`config.mk`:
```
export PLATFORM = ihp-sg13g2
export DESIGN_NAME = dsp_reg_bridge_flat
export DESIGN_NICKNAME = d
export VERILOG_FILES = /design/src/rtl/dsp_reg_bridge_if.sv /design/src/rtl/dsp_reg_bridge.sv /design/src/flat_wrapper.sv
export SDC_FILE = /design/constraint.sdc
export NUM_CORES = 1
export LEC_CHECK = 0
export ABC_AREA = 0
export ABC_CLOCK_PERIOD_IN_PS = 1430
export BUFFER_PORTS_ARGS = -buffer_cell sg13g2_buf_4
export CORE_AREA = 18 18 171 174
export CTS_BUF_LIST = sg13g2_buf_2 sg13g2_buf_4 sg13g2_buf_8
export CTS_CLUSTER_SIZE = 5
export DETAILED_ROUTE_END_ITERATION = 8
export DIE_AREA = 0 0 189 192
export PLACE_DENSITY = 0.53
export SYNTH_ARGS = -nofsm -noshare
export SYNTH_HDL_FRONTEND = slang
export SYNTH_SLANG_ARGS = --single-unit
```
`constraint.sdc`:
```
create_clock -name clk -period 1.43 [get_ports clk]
set_clock_uncertainty 0.1 [all_clocks]
set_input_delay 0.0715 -clock clk [delete_from_list [all_inputs] [get_ports clk]]
set_output_delay 0.0715 -clock clk [all_outputs]
set_load 0.02 [all_outputs]
```
`src/rtl/dsp_reg_bridge_if.sv`:
```
// rtl/dsp_reg_bridge_if.sv - SPI-slave transaction and EEPROM handshake bundle for dsp_reg_bridge
interface dsp_reg_bridge_if;
    logic        cs;
    logic        rw;
    logic [7:0]  addr;
    logic [7:0]  data_w;
    logic        rdy;
    logic        wr_event_cng;
    logic [7:0]  data_r;
    logic        ee_req;
    logic        ee_we;
    logic [15:0] ee_addr;
    logic [7:0]  ee_wdata;
    logic        ee_ack;
    logic [7:0]  ee_rdata;
    logic        ee_err;

    modport slave (
        input  cs, rw, addr, data_w, rdy, wr_event_cng, ee_ack, ee_rdata, ee_err,
        output data_r, ee_req, ee_we, ee_addr, ee_wdata
    );

    modport master (
        output cs, rw, addr, data_w, rdy, wr_event_cng, ee_ack, ee_rdata, ee_err,
        input  data_r, ee_req, ee_we, ee_addr, ee_wdata
    );
endinterface

```
`src/rtl/dsp_reg_bridge.sv`:
```
// rtl/dsp_reg_bridge.sv - clk-domain register bank behind the DSP SPI slave with EEPROM request/ack
module dsp_reg_bridge #(
    parameter logic [7:0] ID_VAL      = 8'hA5,
    parameter int          TIMEOUT_CYC = 1024,
    parameter int          TO_W        = 11
) (
    input  logic             clk,
    input  logic             rst_n,
    dsp_reg_bridge_if.slave  bus
);
    typedef enum logic {IDLE, REQ} state_t;

    state_t state, state_n;

    logic [1:0] wr_sync, rdy_sync, cs_sync;
    logic       wr_q, rdy_q;
    logic       wr_stb, rd_stb, go;
    logic       start, fin_ack, fin_to;

    logic            op, done, err, tmo;
    logic [7:0]      addr_h, addr_l, wdata, rdata, scratch;
    logic [7:0]      data_r_q, rd_mux;
    logic            ee_we_q;
    logic [15:0]     ee_addr_q;
    logic [7:0]      ee_wdata_q;
    logic [TO_W-1:0] cnt;
    logic            unused_rw;

    // Frame direction is implied by which event fires; rw carries no extra meaning here.
    assign unused_rw = bus.rw;

    always_ff @(posedge clk or negedge rst_n) begin
        if (!rst_n) begin
            wr_sync  <= '0;
            rdy_sync <= '0;
            cs_sync  <= '0;
            wr_q     <= 1'b0;
            rdy_q    <= 1'b0;
        end else begin
            wr_sync  <= {wr_sync[0], bus.wr_event_cng};
            rdy_sync <= {rdy_sync[0], bus.rdy};
            cs_sync  <= {cs_sync[0], bus.cs};
            wr_q     <= wr_sync[1];
            rdy_q    <= rdy_sync[1];
        end
    end

    // addr/data_w are held by the slave long enough to be sampled without synchronising.
    assign wr_stb = wr_sync[1] & ~wr_q & ~cs_sync[1];
    assign rd_stb = rdy_sync[1] & ~rdy_q & ~cs_sync[1];
    assign go     = wr_stb && (bus.addr == 8'h01) && bus.data_w[0];

    always_ff @(posedge clk or negedge rst_n) begin
        if (!rst_n) state <= IDLE;
        else        state <= state_n;
    end

    always_comb begin
        state_n = state;
        start   = 1'b0;
        fin_ack = 1'b0;
        fin_to  = 1'b0;
        case (state)
            IDLE: if (go) begin
                state_n = REQ;
                start   = 1'b1;
            end
            REQ: if (bus.ee_ack) begin
                state_n = IDLE;
                fin_ack = 1'b1;
            end else if (cnt == TO_W'(TIMEOUT_CYC - 1)) begin
                state_n = IDLE;
                fin_to  = 1'b1;
            end
            default: state_n = IDLE;
        endcase
    end

    always_ff @(posedge clk or negedge rst_n) begin
        if (!rst_n) begin
            op <= 1'b0; done <= 1'b0; err <= 1'b0; tmo <= 1'b0;
            addr_h <= '0; addr_l <= '0; wdata <= '0; rdata <= '0; scratch <= '0;
            ee_we_q <= 1'b0; ee_addr_q <= '0; ee_wdata_q <= '0; cnt <= '0;
        end else begin
            if (wr_stb && bus.addr[7:4] == 4'h0) begin
                case (bus.addr[3:0])
                    // A GO arriving while busy must leave OP untouched as well.
                    4'h1: if (!bus.data_w[0] || state == IDLE) op <= bus.data_w[1];
                    4'h3: addr_h  <= bus.data_w;
                    4'h4: addr_l  <= bus.data_w;
                    4'h5: wdata   <= bus.data_w;
                    4'h7: scratch <= bus.data_w;
                    default: ;
                endcase
            end
            if (start) begin
                done       <= 1'b0;
                err        <= 1'b0;
                tmo        <= 1'b0;
                ee_addr_q  <= {addr_h, addr_l};
                ee_wdata_q <= wdata;
                ee_we_q    <= bus.data_w[1];
                cnt        <= '0;
            end
            if (state == REQ && !fin_ack && !fin_to) cnt <= cnt + 1'b1;
            if (fin_ack) begin
                if (!ee_we_q) rdata <= bus.ee_rdata;
                err  <= bus.ee_err;
                done <= 1'b1;
            end
            if (fin_to) begin
                tmo  <= 1'b1;
                err  <= 1'b1;
                done <= 1'b1;
            end
        end
    end

    always_comb begin
        rd_mux = 8'h00;
        if (bus.addr[7:4] == 4'h0) begin
            case (bus.addr[3:0])
                4'h0: rd_mux = ID_VAL;
                4'h1: rd_mux = {6'b0, op, 1'b0};
                4'h2: rd_mux = {4'b0, tmo, err, done, state == REQ};
                4'h3: rd_mux = addr_h;
                4'h4: rd_mux = addr_l;
                4'h5: rd_mux = wdata;
                4'h6: rd_mux = rdata;
                4'h7: rd_mux = scratch;
                default: rd_mux = 8'h00;
            endcase
        end
    end

    always_ff @(posedge clk or negedge rst_n) begin
        if (!rst_n)      data_r_q <= '0;
        else if (rd_stb) data_r_q <= rd_mux;
    end

    assign bus.data_r   = data_r_q;
    assign bus.ee_req   = (state == REQ);
    assign bus.ee_we    = ee_we_q;
    assign bus.ee_addr  = ee_addr_q;
    assign bus.ee_wdata = ee_wdata_q;
endmodule

```
`src/flat_wrapper.sv`:
```
// flat-port wrapper written by rule: the top's interface ports become plain ports
module dsp_reg_bridge_flat 
#(
    parameter logic [7:0] ID_VAL      = 8'hA5,
    parameter int          TIMEOUT_CYC = 1024,
    parameter int          TO_W        = 11
)
  (clk, rst_n, bus_cs, bus_rw, bus_addr, bus_data_w, bus_rdy, bus_wr_event_cng, bus_ee_ack, bus_ee_rdata, bus_ee_err, bus_data_r, bus_ee_req, bus_ee_we, bus_ee_addr, bus_ee_wdata);
  dsp_reg_bridge_if bus_i ();
  input  logic clk;
  input  logic rst_n;
  input wire logic [$bits(bus_i.cs)-1:0] bus_cs;
  input wire logic [$bits(bus_i.rw)-1:0] bus_rw;
  input wire logic [$bits(bus_i.addr)-1:0] bus_addr;
  input wire logic [$bits(bus_i.data_w)-1:0] bus_data_w;
  input wire logic [$bits(bus_i.rdy)-1:0] bus_rdy;
  input wire logic [$bits(bus_i.wr_event_cng)-1:0] bus_wr_event_cng;
  input wire logic [$bits(bus_i.ee_ack)-1:0] bus_ee_ack;
  input wire logic [$bits(bus_i.ee_rdata)-1:0] bus_ee_rdata;
  input wire logic [$bits(bus_i.ee_err)-1:0] bus_ee_err;
  output wire logic [$bits(bus_i.data_r)-1:0] bus_data_r;
  output wire logic [$bits(bus_i.ee_req)-1:0] bus_ee_req;
  output wire logic [$bits(bus_i.ee_we)-1:0] bus_ee_we;
  output wire logic [$bits(bus_i.ee_addr)-1:0] bus_ee_addr;
  output wire logic [$bits(bus_i.ee_wdata)-1:0] bus_ee_wdata;
  assign bus_i.cs = bus_cs;
  assign bus_i.rw = bus_rw;
  assign bus_i.addr = bus_addr;
  assign bus_i.data_w = bus_data_w;
  assign bus_i.rdy = bus_rdy;
  assign bus_i.wr_event_cng = bus_wr_event_cng;
  assign bus_i.ee_ack = bus_ee_ack;
  assign bus_i.ee_rdata = bus_ee_rdata;
  assign bus_i.ee_err = bus_ee_err;
  assign bus_data_r = bus_i.data_r;
  assign bus_ee_req = bus_i.ee_req;
  assign bus_ee_we = bus_i.ee_we;
  assign bus_ee_addr = bus_i.ee_addr;
  assign bus_ee_wdata = bus_i.ee_wdata;
  dsp_reg_bridge #(.ID_VAL(ID_VAL), .TIMEOUT_CYC(TIMEOUT_CYC), .TO_W(TO_W)) u_core (.clk(clk), .rst_n(rst_n), .bus(bus_i));
endmodule
```
# After elaboration in Yosys (flattened, before gate mapping)
# Cells that the tools add are included.
# op_classes
mux	20
reduce_logical	20
bitwise_logic	9
addsub	1
eq_ne	9
# op_table
op	count
8-bit one-hot mux with 8 select lines	1
11-bit two-way mux	2
4-bit by 3-bit equality test with 1-bit output (second input constant)	4
1-bit two-way mux	15
11-bit by 1-bit adder with 11-bit output (second input constant)	1
11-bit by 10-bit equality test with 1-bit output (second input constant)	1
2-bit AND reduction	5
4-bit by 2-bit equality test with 1-bit output (second input constant)	2
8-bit by 1-bit equality test with 1-bit output (second input constant)	1
4-bit logical NOT	2
8-bit two-way mux	1
1-bit logical AND	5
1-bit inverter	5
1-bit AND	4
4-bit by 1-bit equality test with 1-bit output (second input constant)	1
2-bit nonzero test	2
1-bit logical NOT	3
3-bit AND reduction	1
3-bit nonzero test	1
1-bit one-hot mux with 2 select lines	1
1-bit logical OR	1
# word_totals
wordCells	79
register_bits	97
output_inout_bits	34
input_bits	32

# Longest topological paths before layout
# depth
word_depth	10
depth_mapped	7
mapped_depth_nobuf	4

# Least setup slack after synthesis
# No wires, ideal clock.
# synth_timing
path_type	register to register
startpoint	reg u_core.cnt[5]
endpoint	reg u_core.cnt[1]
setup_time_ns	0.117
path_stages_with_launch	6
t_arrival_ns	0.983
t_required_ns	1.213
n_path_buf	1
slack_ns	0.230
synth_period_minus_slack_ns	1.200
path_cell_list	dfrbpq_1 > nand4_1 > or4_1 > a22oi_1 > buf_2 > a21o_1
# synth_via
elab_chain_cells	7
elab_cells_between_ends	8
cone_classes	eq/ne: 1; mux: 4; reduce/logical: 3
# synth_lines
element	line	text
from (decl)	dsp_reg_bridge.sv:26	logic [TO_W-1:0] cnt;
from (signal assigned)	dsp_reg_bridge.sv:105	if (state == REQ && !fin_ack && !fin_to) cnt <= cnt + 1'b1;
11-bit by 10-bit equality test with 1-bit output *	dsp_reg_bridge.sv:71	end else if (cnt == TO_W'(TIMEOUT_CYC - 1)) begin
1-bit two-way mux *	dsp_reg_bridge.sv:71	
1-bit two-way mux *	dsp_reg_bridge.sv:68	REQ: if (bus.ee_ack) begin
1-bit two-way mux *	dsp_reg_bridge.sv:63	case (state)
1-bit logical NOT *	dsp_reg_bridge.sv:105	
1-bit logical AND *	dsp_reg_bridge.sv:105	
11-bit two-way mux / 2-bit nonzero test (equally long branches)	--	
# Every way passes the cells marked *; elsewhere a longest branch is shown, timed or not.
# A chain may end at the register's enable or synchronous reset.

# Worst setup path after layout
# layout_timing
startpoint	reg u_core.cnt[6]
endpoint	reg u_core.cnt[4]
# Same word-level chain as after synthesis.

==> results.txt <==
cell accounting for the most synthesized area - dfrbpq_1
Metal3 usage - 9.79%
layout cell share with drive strength beyond 1 - 21.3%
status - complete, but fails checks
CTS tree - built
initial antenna violation count - 0
Rel. slew slack - 83.1%
Worst-Skew Late Latency - 0.24 ns
cts bufs inserted - 17
number of core rows - 41
CTS resizes - 0
Metal4 GRT Util - 0%
Die Wd - 189 um
Avg Cell Area, Syn - 23.2 sq um
Max stage delay on crit path - 0.26 ns
Seq cells post-synth - 97
Final Routed Wirelength - 15500 um
worst path cell trace - nand4_1 > buf_1 > nor3_2 > a221oi_1 > a21o_1
Worst R2R Path Depth - 5
FILL cells - 1414
final worst-path cycle share - 89.7%
layout net count - 527
XOR/XNOR Fraction of Synth Area - 0.360%
Synth area leaders - dfrbpq_1 (59%), mux2_1 (17%), a221oi_1 (2.3%)
drt drc - 0
Tap Count - 0
grt peak-use layer - Metal2
GR Metal2 Demand/Resource - 14.7%
HP Class - in2reg
number of synthesis warnings - 1
Setup TNS Final - 0 ns
first-pass GRT wire length - 23800 um
CP arrival - 1.30 ns
Clock transition at path regs - 0.03 ns
CTS root buffer - buf_8
diodes inserted - 0
Max Freq - 0.779 GHz
Mapped Area - 0.00806 sq mm
setup violators final - 0
count of cell types in the netlist - 35
FF-to-FF Start - u_core.cnt[6]
clk sinks - 97
failing checks - max-fanout violations
wire per inst - 30.4 um
CP max-delay cell - nor3_2
Via Count - 3107
multiplexer share of the synthesized area - 19.7%
Crit Path Class - reg2reg
die footprint - 0.0363 sq mm
cell count along the critical path - 5
worst-path fanout max - 8
syn nets - 380
maximum VDD drop - 0.00535 V
post-synthesis sequential area ratio - 58.9%
RSZ-0062 raised after global routing - no
drt pass-1 iters - 4
P_leak - 912 nW
Final Hold Fails - 0
CP Capture Type - flop
cells after synthesis - 348
largest family of logic cells by synthesized area - multiplexers
I/O Buffers - 64
starting density of the core - 34.1%
max-fanout violation count - 1
Top Ports - 66
post-route ant nets - 0
Max-Cap Viols - 0
crit-path leading delay family - simple AND/OR/NAND/NOR gates
Startpoint Class - flop
min cycle time layout - 1.28 ns
most frequent cell after synthesis - dfrbpq_1
Primary FF master, synth - dfrbpq_1
area of the core - 0.0237 sq mm
placer congestion estimate - 0.489
total chip power - 5.53 mW
CP bufs+invs - 1
pin count of the biggest net entering global routing - 17
DR iter-0 viols - 181
Hold Crit Depth - 5
Slew Viols, Final - 0
Worst Setup SP - u_core.cnt[6]
grt ovf - 0
capture point of the worst reg-to-reg path - u_core.cnt[4]
Die Span Y - 192 um
CTS max path bufs - 2
R2R Setup Slk - 0.15 ns
vias in the first global route - 3384
list of most frequent post-synthesis cells - dfrbpq_1 (97), mux2_1 (77), nand2_1 (17)
Worst EP required - 1.45 ns
simple-gate share of the synthesized area - 11.1%
H-tree depth - 4
power density over the cells - 548 mW/mm^2
GRT Resource Usage Total - 5.98%
hold path start - bus_addr[2]
post-DR vias/cell - 6.12
worst slew pin tran - 0.423 ns
top cell type's share of synthesized area - 58.9%
area grow syn2layout - 25.1%
Compound-Gate Fraction of Synth Area - 6.43%
DPL Wire Length - 11700 um
Hold Path Sink - u_core.bus.data_r[4]
how the worst max path moves through the flow:
stage | to | slack, ns
floorplan | u_core.cnt[1] | 0.23
finish | u_core.cnt[4] | 0.15
global placement | u_core.wdata[4] | 0.05
detailed placement | u_core.cnt[0] | 0.03
CTS | u_core.cnt[4] | 0.06
global route | u_core.cnt[4] | 0.01
where the power goes:
group | internal [mW] | total, mW | switching [mW]
Clock | 0.899 | 1.61 | 0.709
Combinational | 0.130 | 0.236 | 0.106
Sequential | 3.67 | 3.68 | 0.0123
Total | 4.70 | 5.53 | 0.827
worst min-delay path, stage by stage:
cell and delay, ns:
buf_4 0.07, nand3b_1 0.05, a21oi_1 0.06, a21oi_1 0.06, o21ai_1 0.06
cells by family after synthesis:
kind of cell,after synthesis
simple gates,90
buf+inv,30
xor+xnor,2
mux,84
compound gates,45
flops,97
flip-flops by register name, summed over array words and instances (netlist names):
signal	count
u_core.err	1
u_core.wr_sync	2
u_core.cs_sync	2
u_core.cnt	11
u_core.bus.ee_we	1
u_core.addr_h	8
u_core.rdy_sync	2
u_core.bus.ee_addr	16
u_core.bus.ee_req	1
u_core.wr_q	1
u_core.op	1
u_core.rdata	8
u_core.wdata	8
u_core.rdy_q	1
u_core.bus.ee_wdata	8
u_core.scratch	8
u_core.tmo	1
u_core.addr_l	8
u_core.bus.data_r	8
u_core.done	1
placed cells by master (no fill, tap or decap), drive strengths merged, types with 8 or more instances in the layout:
master	instances
buf	138
dfrbpq	97
o21ai	14
a221oi	13
dlygate4sd3	22
mux2	81
nand2b	8
inv	30
nor2	12
nand2	18
a21o	10
nand3b	8
cell type report:
type | instances | area (sq um) | share of cell area [%]
Inverter | 15 | 81.6 | 0.809
Clock inverter | 15 | 81.6 | 0.809
Multi-Input combinational cell | 221 | 3040 | 30.1
Sequential cell | 97 | 4750 | 47.1
Timing Repair Buffer | 143 | 1740 | 17.2
Clock buffer | 17 | 401 | 3.97
repair_timing:
item,4_1_cts,5_1_grt
hold buffers,22,0
hold endpoints to repair,50,0
setup buffers,0,2
setup endpoints to repair,0,6
routing by layer:
layer	part of all wire (%)	wire (um)
Metal2	51	7900
Metal5	0	0
Metal3	47	7200
Metal4	2.3	353
per-stage QoR:
| stage | setup slack, ns | utilization [%] | cells | instance area [sq um] | hold slack (ns) |
|---|---|---|---|---|---|
| after floorplan | 0.230 | - | 348 | 8060 | 0.00373 |
| after global placement | 0.0494 | 39.0 | 452 | 9230 | 0.0645 |
| after detailed placement | 0.0252 | 39.0 | 452 | 9230 | 0.0645 |
| after CTS | 0.0604 | 42.6 | 506 | 10100 | 0.0604 |
| after global routing | 0.0108 | 42.7 | 508 | 10100 | 0.0614 |
| final | 0.147 | 42.7 | 508 | 10100 | 0.0741 |
(Power assumes the default switching activity.)
